==> src/rtl/instr_controller.sv <==
// Moore controller that decodes a 16-bit instruction and sequences the
// register file, A/B/C pipeline registers and status register of the datapath.
module instr_controller (
    input  logic        clk,
    input  logic        reset,
    input  logic        s,
    input  logic [15:0] ir,
    output logic        w,
    output logic [1:0]  vsel,
    output logic [2:0]  writenum,
    output logic [2:0]  readnum,
    output logic        write,
    output logic        loada,
    output logic        loadb,
    output logic        loadc,
    output logic        loads,
    output logic        asel,
    output logic        bsel,
    output logic [1:0]  shift,
    output logic [1:0]  ALUop,
    output logic [15:0] sximm8,
    output logic [15:0] sximm5
);

    localparam logic [2:0] S_WAIT    = 3'd0;
    localparam logic [2:0] S_DECODE  = 3'd1;
    localparam logic [2:0] S_WRIMM   = 3'd2;
    localparam logic [2:0] S_GETA    = 3'd3;
    localparam logic [2:0] S_GETB    = 3'd4;
    localparam logic [2:0] S_COMPUTE = 3'd5;
    localparam logic [2:0] S_WRREG   = 3'd6;

    logic [2:0] state;
    logic [2:0] next_state;

    logic [2:0] opcode;
    logic [1:0] op;
    logic [2:0] rn;
    logic [2:0] rd;
    logic [1:0] sh;
    logic [2:0] rm;

    logic is_mov_imm;
    logic is_mov_reg;
    logic is_alu;
    logic is_cmp;
    logic is_mvn;

    assign opcode = ir[15:13];
    assign op     = ir[12:11];
    assign rn     = ir[10:8];
    assign rd     = ir[7:5];
    assign sh     = ir[4:3];
    assign rm     = ir[2:0];

    assign is_mov_imm = (opcode == 3'b110) && (op == 2'b10);
    assign is_mov_reg = (opcode == 3'b110) && (op == 2'b00);
    assign is_alu     = (opcode == 3'b101);
    assign is_cmp     = is_alu && (op == 2'b01);
    assign is_mvn     = is_alu && (op == 2'b11);

    assign sximm8 = {{8{ir[7]}}, ir[7:0]};
    assign sximm5 = {{11{ir[4]}}, ir[4:0]};

    always_ff @(posedge clk) begin
        if (reset) begin
            state <= S_WAIT;
        end else begin
            state <= next_state;
        end
    end

    always_comb begin
        next_state = S_WAIT;
        case (state)
            S_WAIT:    next_state = s ? S_DECODE : S_WAIT;
            S_DECODE: begin
                if (is_mov_imm) begin
                    next_state = S_WRIMM;
                end else if (is_mov_reg || is_mvn) begin
                    next_state = S_GETB;
                end else if (is_alu) begin
                    next_state = S_GETA;
                end else begin
                    next_state = S_WAIT;
                end
            end
            S_WRIMM:   next_state = S_WAIT;
            S_GETA:    next_state = S_GETB;
            S_GETB:    next_state = S_COMPUTE;
            S_COMPUTE: next_state = is_cmp ? S_WAIT : S_WRREG;
            S_WRREG:   next_state = S_WAIT;
            default:   next_state = S_WAIT;
        endcase
    end

    // Strobes depend on state only; reset masks every write/load so a cycle
    // interrupted by reset never commits anything.
    always_comb begin
        w        = 1'b0;
        vsel     = 2'b00;
        writenum = 3'd0;
        readnum  = 3'd0;
        write    = 1'b0;
        loada    = 1'b0;
        loadb    = 1'b0;
        loadc    = 1'b0;
        loads    = 1'b0;
        asel     = 1'b0;
        bsel     = 1'b0;
        shift    = 2'b00;
        ALUop    = 2'b00;
        case (state)
            S_WAIT:  w = 1'b1;
            S_WRIMM: begin
                vsel     = 2'b10;
                writenum = rn;
                write    = 1'b1;
            end
            S_GETA: begin
                readnum = rn;
                loada   = 1'b1;
            end
            S_GETB: begin
                readnum = rm;
                loadb   = 1'b1;
            end
            S_COMPUTE: begin
                shift = sh;
                asel  = is_mov_reg || is_mvn;
                ALUop = is_mov_reg ? 2'b00 : op;
                loadc = !is_cmp;
                loads = is_cmp;
            end
            S_WRREG: begin
                writenum = rd;
                write    = 1'b1;
            end
            default: w = 1'b0;
        endcase
        if (reset) begin
            write = 1'b0;
            loada = 1'b0;
            loadb = 1'b0;
            loadc = 1'b0;
            loads = 1'b0;
        end
    end

endmodule

==> config.mk <==
export PLATFORM = asap7
export DESIGN_NAME = instr_controller
export DESIGN_NICKNAME = d
export VERILOG_FILES = /design/src/rtl/instr_controller.sv
export SDC_FILE = /design/constraint.sdc
export NUM_CORES = 1
export LEC_CHECK = 0
export BUFFER_PORTS_ARGS = -buffer_cell BUFx4_ASAP7_75t_R
export CAP_MARGIN = 20
export CORE_UTILIZATION = 40
export CORNER = WC
export DETAILED_ROUTE_END_ITERATION = 10
export GPL_TIMING_DRIVEN = 0
export PLACE_DENSITY = 0.89
export SYNTH_ARGS = -nofsm -noshare
export SYNTH_HDL_FRONTEND = slang
export SYNTH_SLANG_ARGS = --single-unit
==> constraint.sdc <==
# times in ps, capacitances in fF
create_clock -name clk -period 770 [get_ports clk]
set_clock_uncertainty 10 [all_clocks]
set_input_delay 115.5 -clock clk [delete_from_list [all_inputs] [get_ports clk]]
set_output_delay 115.5 -clock clk [all_outputs]
set_load 5 [all_outputs]
==> reports/results.md, run 1 <==
- **overflow left after global routing** 0
- **growth of design area from synthesis to finish** 94.67%
- **YS warnings** 1
- **number of antenna diodes** 0
- **biggest area consumer among synthesized cells** BUFx2_ASAP7_75t_R
- **gr usage total** 7.391%
- **minimum clock period after layout** 481.2 ps
- **count of pins on the block boundary** 71
- **number of setup violations in the final report** 0
- **root buf cell** BUFx2_ASAP7_75t_R
- **maximum number of pins on one net before global-route repair** 15
- **biggest area contributors in the synthesized netlist** BUFx2_ASAP7_75t_R 29%, AND3x1_ASAP7_75t_R 12%, DFFHQNx1_ASAP7_75t_R 10%
- **TritonCTS clock tree** done
- **post-cts resize count** 0
- **Hold Violations, Final** 0
- **effective utilization at floorplan** 40.97%
- **areal power density over the cells** 1526 nW/µm²
- **post-synth cell types** 21
- **clock buffers created by TritonCTS** 3
- **Seq cells post-synth** 3
- **total wire length** 276 µm
- **number of fill cells** 125
- **class of the tightest hold or removal check** flop to flop
- **fraction of layout instances using a drive strength above 1** 78.70%
- **LEAKAGE** 291.5 nW
- **sequential standard cell area** 0.8748 µm²
- **amount of wire on M3 after detailed routing** 123 µm
- **number of remaining DRC errors** 0
- **CTS Sinks** 3
- **outcome** finished, final reports clean
- **core footprint** 21.32 µm²
- **post-synthesis instance total** 96
- **postcts setup bufs** 0
- **first-pass GRT wire length** 421 µm
- **later-pin clock latency in the skew report** 50 ps
- **netlist area before placement** 8.733 µm²
- **critical path start-end classification** flop to output port
- **Site Rows** 17
- **Crit. End Element** output port
- **Arrival @ worst endpoint** 356 ps
- **average instance area after synthesis** 0.09097 µm²
- **mean number of vias per cell** 4.941
- **slew at the pin closest to its max-slew limit** 84.13 ps
- **Hold-fix buffers, CTS** 0
- **die boundary height** 6.672 µm
- **Clock H-tree levels** 1
- **Multi-input gate area** 4.257 µm²
- **die extent in x** 6.672 µm
- **accumulated negative setup slack** 0 ps
- **number of cells on the worst reg-to-reg path** 6
- **normalized max-slew margin** 73.71%
- **via count of the routed design** 1003
- **register containing the most flip-flops in the final layout** state
- **DP HPWL** 249.4 µm
- **hold-critical path depth** 4
- **number of flip-flops under the largest register name** 3
- **count of max-cap constraint violations** 0
- **area share of the leading cell type in the synthesized netlist** 29.22%
- **standard cell area after detailed placement** 16.71 µm²
- **vias in the first global route** 943
- **detailed-routing wirelength on M2** 81 µm
- **layout net count** 189
- **largest registers ranked by flip-flop count** state: 3 flops
- **Startpoint Class** flop
- **routed wire length on M4** 47 µm
- **last weighted congestion value of the routability-driven placer** 0.4614
- **Detail Route Antenna Nets** 0
- **Die Footprint** 44.52 µm²
- **CTS clock-pin slew for the worst setup and hold paths** 14 ps
- **setup repair after global routing missed its margin** false
- **Post-Layout Inst Area** 17.00 µm²
- **commonest non-fill, non-tap cell in the layout** BUFx4_ASAP7_75t_R
- **First-pass DRT Iterations** 2
- **max-slew violations** 0
- **required time of the worst setup path** 645 ps
- **most frequent cells in the layout** 68 x BUFx4_ASAP7_75t_R, 39 x BUFx2_ASAP7_75t_R, 12 x AND3x1_ASAP7_75t_R
- **sequential cell area fraction in the yosys report** 10.02%
- **worst-case vdd ir drop** 0.0006183 V
- **fin crit share** 62.50%
- **maximum clock path buffer count** 2
- **highest net fanout along the worst path** 7
- **number of violations reported at the end of detailed-routing iteration 0** 3
- **input/output buffers** 68
- **power consumption** 0.00002594 W
- **achievable clock frequency** 2078 MHz
- **DR WL/cell** 1.360 µm
-- per-stage QoR --
| stage | hold WS [ps] | setup slack (ps) | instances | util (%) |
|---|---|---|---|---|
| 5_1_grt | 164.1 | 273.5 | 203 | 79.75 |
| 4_1_cts | 157.3 | 290.1 | 203 | 79.75 |
| 3_3_place_gp | 155.4 | 301.1 | 199 | 78.39 |
| 3_5_place_dp | 157.4 | 299.4 | 199 | 78.39 |
| 6_report | 157.1 | 288.8 | 203 | 79.75 |
| 2_1_floorplan | 149.2 | 356.8 | 97 | - |
-- path summary, 6_finish.rpt --
path / startpoint / endpoint / slack [ps]
worst min register to register: state[2] / state[2] / 157
worst min-delay path: state[2] / state[2] / 157
worst max-delay path: state[1] / readnum[0] / 289
worst max register to register: state[2] / state[1] / 430
-- cells by family after synthesis --
logic type / synth area share (%)
buffers and inverters: 40.73
flip-flops: 10.02
other: 0.5008
AO/OA/AOI/OAI: 17.36
AND/OR/NAND/NOR: 31.39
-- cell type report --
| cell class | count | area share [%] |
|---|---|---|
| repair buffers | 68 | 40.82 |
| multi-input cells | 43 | 25.04 |
| plain buffers | 39 | 17.75 |
| well taps | 34 | 5.832 |
| flip-flops and latches | 3 | 5.146 |
| inverters | 10 | 3.173 |
| clock buffers | 4 | 1.715 |
| tie cells | 2 | 0.5146 |
-- worst max-delay path, cell delays in order (launching register included) --
cell,delay [ps]
DFFHQNx1_ASAP7_75t_R,104
INVx1_ASAP7_75t_R,57
AND3x1_ASAP7_75t_R,59
AO22x1_ASAP7_75t_R,42
BUFx4_ASAP7_75t_R,43
-- per-layer routing --
layer  vias up  part of all wire [%]  GRT usage (%)
M7           -                     0              0
M5           0                   8.3          3.383
M1         434                     -              -
M6           0                     0              0
M4          33                    17          4.373
M3          86                    45          15.69
M2         450                    29          12.72
-- power by group --
group            total, W  switching, W  leakage [nW]  internal [W]
registers      0.00000391  0.0000000663          7.87    0.00000383
logic           0.0000162    0.00000786           280    0.00000801
clock network  0.00000588    0.00000185          3.77    0.00000403
total           0.0000259    0.00000978           291     0.0000159
-- cells in the mapped netlist --
library cell,n
AO32x1_ASAP7_75t_R,2
OA211x2_ASAP7_75t_R,2
OR5x1_ASAP7_75t_R,1
AND2x2_ASAP7_75t_R,9
BUFx2_ASAP7_75t_R,35
DFFHQNx1_ASAP7_75t_R,3
TIELOx1_ASAP7_75t_R,1
BUFx3_ASAP7_75t_R,2
INVx2_ASAP7_75t_R,3
AND3x1_ASAP7_75t_R,12
AO21x1_ASAP7_75t_R,4
AND4x2_ASAP7_75t_R,2
AO22x1_ASAP7_75t_R,3
AND3x2_ASAP7_75t_R,1
BUFx6f_ASAP7_75t_R,2
OA21x2_ASAP7_75t_R,3
OR3x1_ASAP7_75t_R,1
OR5x2_ASAP7_75t_R,1
INVx1_ASAP7_75t_R,6
INVx5_ASAP7_75t_R,1
AND5x1_ASAP7_75t_R,2
(Power assumes the default switching activity.)
==> inputs of run 2 (changes only) <==
--- a/config.mk
+++ b/config.mk
@@ -7,11 +7,11 @@
 export LEC_CHECK = 0
 export BUFFER_PORTS_ARGS = -buffer_cell BUFx4_ASAP7_75t_R
 export CAP_MARGIN = 20
-export CORE_UTILIZATION = 40
+export CORE_UTILIZATION = 37
 export CORNER = WC
 export DETAILED_ROUTE_END_ITERATION = 10
 export GPL_TIMING_DRIVEN = 0
-export PLACE_DENSITY = 0.89
+export PLACE_DENSITY = 0.84
 export SYNTH_ARGS = -nofsm -noshare
 export SYNTH_HDL_FRONTEND = slang
 export SYNTH_SLANG_ARGS = --single-unit
==> constraint.sdc (replaced) <==
# times in ps, capacitances in fF
create_clock -name clk -period 460 [get_ports clk]
set_clock_uncertainty 10 [all_clocks]
set_input_delay 69 -clock clk [delete_from_list [all_inputs] [get_ports clk]]
set_output_delay 69 -clock clk [all_outputs]
set_load 5 [all_outputs]
==> run 2 against run 1 <==
Net effect:
- worst setup slack lost 270 ps
- sequential power grew 67%
- sequential share of layout area did not move
- first-iteration DRC count rose to 2.7 times the previous value
- cell area unchanged
- critical endpoint is now readnum[2]
- largest power group unchanged
==> reports/results.md, run 2 (same netlist as run 1, synthesis figures left out) <==
- **die extent in x** 6.858 µm
- **number of flip-flops under the largest register name** 3
- **most frequent cells in the layout** 68 x BUFx4_ASAP7_75t_R, 39 x BUFx2_ASAP7_75t_R, 12 x AND3x1_ASAP7_75t_R
- **number of remaining DRC errors** 0
- **final core occ** 77.07%
- **maximum clock path buffer count** 2
- **origin of the critical flop-to-flop path** state[2]
- **count of pins on the block boundary** 71
- **Hold Violations, Final** 0
- **post-cts resize count** 0
- **minimum clock period after layout** 437.6 ps
- **achievable clock frequency** 2285 MHz
- **CTS Sinks** 3
- **die boundary height** 6.858 µm
- **last weighted congestion value of the routability-driven placer** 0.4759
- **Critical path origin** state[1]
- **amount of wire on M3 after detailed routing** 121 µm
- **core footprint** 22.06 µm²
- **register containing the most flip-flops in the final layout** state
- **normalized max-slew margin** 72.86%
- **number of setup violations in the final report** 0
- **via count of the routed design** 1045
- **highest net fanout along the worst path** 7
- **TritonCTS clock tree** done
- **Arrival @ worst endpoint** 359 ps
- **setup repair after global routing missed its margin** false
- **First-pass DRT Iterations** 2
- **total wire length** 285 µm
- **slew at the pin closest to its max-slew limit** 86.86 ps
- **overflow left after global routing** 0
- **Startpoint Class** flop
- **clock buffers created by TritonCTS** 3
- **areal power density over the cells** 2539 nW/µm²
- **DP HPWL** 254.4 µm
- **number of violations reported at the end of detailed-routing iteration 0** 8
- **number of antenna diodes** 0
- **DR WL/cell** 1.404 µm
- **CTS clock-pin slew for the worst setup and hold paths** 14 ps
- **hold-critical path depth** 4
- **Die Footprint** 47.03 µm²
- **maximum number of pins on one net before global-route repair** 15
- **root buf cell** BUFx2_ASAP7_75t_R
- **accumulated negative setup slack** 0 ps
- **Crit. End Element** output port
- **LEAKAGE** 291.5 nW
- **outcome** finished, final reports clean
- **number of cells on the worst reg-to-reg path** 6
- **worst-case vdd ir drop** 0.001200 V
- **Clock H-tree levels** 1
- **effective utilization at floorplan** 39.59%
- **max-slew violations** 0
- **input/output buffers** 68
- **count of max-cap constraint violations** 0
- **later-pin clock latency in the skew report** 50 ps
- **Site Rows** 17
- **worst hold slack across all endpoints** 119.0 ps
- **commonest non-fill, non-tap cell in the layout** BUFx4_ASAP7_75t_R
- **gr usage total** 7.316%
- **routed wire length on M4** 40 µm
- **Detail Route Antenna Nets** 0
- **growth of design area from synthesis to finish** 94.67%
- **critical hold path startpoint** reset
- **internal reg-to-reg setup slack** 119 ps
- **Hold-fix buffers, CTS** 0
- **detailed-routing wirelength on M2** 109 µm
- **fraction of layout instances using a drive strength above 1** 78.70%
- **first-pass GRT wire length** 455 µm
- **vias in the first global route** 949
- **postcts setup bufs** 0
- **largest registers ranked by flip-flop count** state: 3 flops
- **critical path start-end classification** flop to output port
- **layout net count** 189
- **fin crit share** 95.14%
- **number of fill cells** 148
- **mean number of vias per cell** 5.148
- **required time of the worst setup path** 381 ps
- **class of the tightest hold or removal check** input port to flop
==> run 2: cell counts in the layout (fill, tap and decap cells not counted) <==
No cell type changed its count.
==> run 2: layout make-up <==
| class | instances | area (µm²) | share of cell area (%) |
|---|---|---|---|
| clock buffers | 4 | 0.2916 | 1.715 |
| inverters | 10 | 0.5395 | 3.173 |
| well taps | 34 | 0.9914 | 5.832 |
| tie cells | 2 | 0.08748 | 0.5146 |
| flip-flops and latches | 3 | 0.8748 | 5.146 |
| repair buffers | 68 | 6.940 | 40.82 |
| multi-input cells | 43 | 4.257 | 25.04 |
| plain buffers | 39 | 3.018 | 17.75 |
==> run 2: final timing paths <==
check,to
worst max-delay path,readnum[2]
worst min-delay path,state[2]
worst max register to register,state[1]
worst min register to register,state[2]
==> run 2: layer usage <==
| metal | global-route usage (%) | share of wire, % | vias up |
|---|---|---|---|
| M3 | 13.88 | 42 | 93 |
| M5 | 1.926 | 4.6 | 0 |
| M1 | - | - | 434 |
| M7 | 0 | 0 | - |
| M4 | 4.803 | 14 | 28 |
| M6 | 0 | 0 | 0 |
| M2 | 15.17 | 38 | 490 |
==> run 2: worst max-delay path, stage by stage, from the launching register on <==
cell                  delay (ps)
DFFHQNx1_ASAP7_75t_R         105
INVx1_ASAP7_75t_R             58
AND3x1_ASAP7_75t_R            59
AO22x1_ASAP7_75t_R            42
BUFx4_ASAP7_75t_R             43
==> run 2: metrics by stage <==
step | setup slack, ps | cells | instance area, µm² | total power, W
after global routing | 10.47 | 203 | 17.00 | 0.00004427
after detailed placement | 79.31 | 199 | 16.71 | 0.00003368
after CTS | 25.04 | 203 | 17.00 | 0.00004331
after global placement | 82.19 | 199 | 16.71 | 0.00003342
after floorplan | 116.1 | 97 | 8.777 | 0.00002211
final | 22.37 | 203 | 17.00 | 0.00004317
==> run 2: power breakdown <==
group,switching (W),internal (W)
combinational,0.0000132,0.0000134
clock,0.00000297,0.00000674
sequential,0.000000109,0.00000642
==> inputs of run 3 (changes only) <==
--- a/config.mk
+++ b/config.mk
@@ -7,11 +7,13 @@
 export LEC_CHECK = 0
 export BUFFER_PORTS_ARGS = -buffer_cell BUFx4_ASAP7_75t_R
 export CAP_MARGIN = 20
-export CORE_UTILIZATION = 37
+export CELL_PAD_IN_SITES_DETAIL_PLACEMENT = 1
+export CELL_PAD_IN_SITES_GLOBAL_PLACEMENT = 2
+export CORE_UTILIZATION = 17
 export CORNER = WC
 export DETAILED_ROUTE_END_ITERATION = 10
 export GPL_TIMING_DRIVEN = 0
-export PLACE_DENSITY = 0.84
+export PLACE_DENSITY = 0.83
 export SYNTH_ARGS = -nofsm -noshare
 export SYNTH_HDL_FRONTEND = slang
 export SYNTH_SLANG_ARGS = --single-unit
==> run 3 against run 2 <==
Net effect:
- worst hold slack gained 0.84 ps
- maximum frequency hardly changed
- global-route usage down 2.6 points
- clock power up 0.4%
- total power increased by 0.23%
- count of clock-buffer cells in the layout stayed put
- sequential share of layout area shrank 0.15 points
- sequential power about the same
- worst setup slack worse by 0.40 ps
- largest power group unchanged
- highest routed layer unchanged
==> reports/results.md, run 3 (same netlist as run 1, synthesis figures left out) <==
- **number of cells on the worst reg-to-reg path** 6
- **die extent in x** 9.167 µm
- **Clock H-tree levels** 1
- **worst hold path endpoint** state[2]
- **family with the most delay on the worst path** flip-flops
- **required time of the worst setup path** 381 ps
- **Setup WS post-layout** 21.97 ps
- **root buf cell** BUFx2_ASAP7_75t_R
- **post-cts resize count** 0
- **CTS Sinks** 3
- **LEAKAGE** 291.5 nW
- **highest net fanout along the worst path** 7
- **slew at the pin closest to its max-slew limit** 85.93 ps
- **buffers and inverters on the worst path** 2
- **mean number of vias per cell** 4.869
- **number of setup violations in the final report** 0
- **normalized max-slew margin** 73.15%
- **minimum clock period after layout** 438.0 ps
- **maximum number of pins on one net before global-route repair** 15
- **internal reg-to-reg setup slack** 112 ps
- **Crit. End Element** output port
- **achievable clock frequency** 2283 MHz
- **layout net count** 189
- **number of flip-flops under the largest register name** 3
- **DP HPWL** 288.2 µm
- **accumulated negative setup slack** 0 ps
- **fin crit share** 95.22%
- **Site Rows** 26
- **effective utilization at floorplan** 17.45%
- **total wire length** 320 µm
- **CTS clock-pin slew for the worst setup and hold paths** 15 ps
- **via count of the routed design** 1076
- **TritonCTS clock tree** done
- **Detail Route Antenna Nets** 0
- **critical path start-end classification** flop to output port
- **largest registers ranked by flip-flop count** state: 3 flops
- **count of pins on the block boundary** 71
- **biggest cell delay along the critical path** 105 ps
- **overflow left after global routing** 0
- **commonest non-fill, non-tap cell in the layout** BUFx4_ASAP7_75t_R
- **gr usage total** 4.729%
- **reg-to-reg endpoint** state[1]
- **hold-critical path depth** 4
- **Hold-fix buffers, CTS** 0
- **clock buffers created by TritonCTS** 3
- **maximum clock path buffer count** 2
- **slowest CP cell** DFFHQNx1_ASAP7_75t_R
- **critical hold path startpoint** reset
- **DR WL/cell** 1.448 µm
- **number of antenna diodes** 0
- **class of the tightest hold or removal check** input port to flop
- **core footprint** 50.04 µm²
- **postcts setup bufs** 0
- **input/output buffers** 68
- **outcome** finished, final reports clean
- **last weighted congestion value of the routability-driven placer** 0.4976
- **Arrival @ worst endpoint** 359 ps
- **count of max-cap constraint violations** 0
- **fraction of layout instances using a drive strength above 1** 78.70%
- **setup repair after global routing missed its margin** false
- **Hold Violations, Final** 0
- **first-pass GRT wire length** 505 µm
- **First-pass DRT Iterations** 3
- **register containing the most flip-flops in the final layout** state
- **max-slew violations** 0
- **later-pin clock latency in the skew report** 50 ps
- **growth of design area from synthesis to finish** 100.7%
- **areal power density over the cells** 2469 nW/µm²
- **worst-case vdd ir drop** 0.0003696 V
- **power consumption** 0.00004326 W
- **origin of the critical flop-to-flop path** state[2]
- **most frequent cells in the layout** 68 x BUFx4_ASAP7_75t_R, 39 x BUFx2_ASAP7_75t_R, 12 x AND3x1_ASAP7_75t_R
- **worst slack at placement** 73.34 ps
- **number of violations reported at the end of detailed-routing iteration 0** 48
- **number of remaining DRC errors** 0
- **vias in the first global route** 1100
- **die boundary height** 9.167 µm
- **Die Footprint** 84.03 µm²
- **cell-by-cell listing of the critical path** INVx1, AND3x1, AO22x1, BUFx4
- **Startpoint Class** flop
## run 3: cell counts in the layout (fill, tap and decap cells not counted)
Identical to the previous run, type by type.
## run 3: per-layer routing
layer | GRT usage (%) | part of all wire [%] | routed length, µm | up-vias
M1 | - | - | - | 434
M2 | 7.558 | 29 | 94 | 498
M3 | 10.30 | 53 | 168 | 82
M4 | 1.820 | 6.3 | 20 | 62
M5 | 3.303 | 12 | 37 | 0
M6 | 0 | 0 | 0 | 0
M7 | 0 | 0 | 0 | -
## run 3: area by class of cell
class                           instances  area (µm²)
Fill cell                             341       32.51
Timing Repair Buffer                   68       6.940
Multi-Input combinational cell         43       4.257
Buffer                                 39       3.018
Tap cell                               52       1.516
Sequential cell                         3      0.8748
Inverter                               10      0.5395
Clock buffer                            4      0.2916
Tie cell                                2     0.08748
## run 3: per-stage QoR
stage          cell area, µm²  std cells  hold WS, ps  utilization [%]
2_1_floorplan           8.777         97        128.2                -
3_3_place_gp            17.23        217        156.7            34.44
3_5_place_dp            17.23        217        158.0            34.44
4_1_cts                 17.53        221        118.4            35.02
5_1_grt                 17.53        221        120.9            35.02
6_report                17.53        221        119.8            35.02
## run 3: worst max-delay path by stage
stage / from / end / slack (ps) / depth (start not counted)
after floorplan: state[1] / readnum[0] / 116 / 3
after global placement: state[1] / readnum[0] / 75 / 4
after detailed placement: state[1] / readnum[1] / 73 / 4
after CTS: state[1] / readnum[2] / 18 / 4
after global routing: state[1] / readnum[1] / 0.5 / 4
final: state[1] / readnum[2] / 22 / 4
## run 3: worst min-delay path, delay by kind of cell
family	cells	cell delay (ps)
buf+inv	3	82
compound gates	1	45
## run 3: report_power, final
part	leakage [nW]	internal [W]	switching [W]	total [W]
clock network	3.77	0.00000674	0.00000300	0.00000975
registers	7.87	0.00000642	0.000000106	0.00000653
logic	280	0.0000134	0.0000133	0.0000270
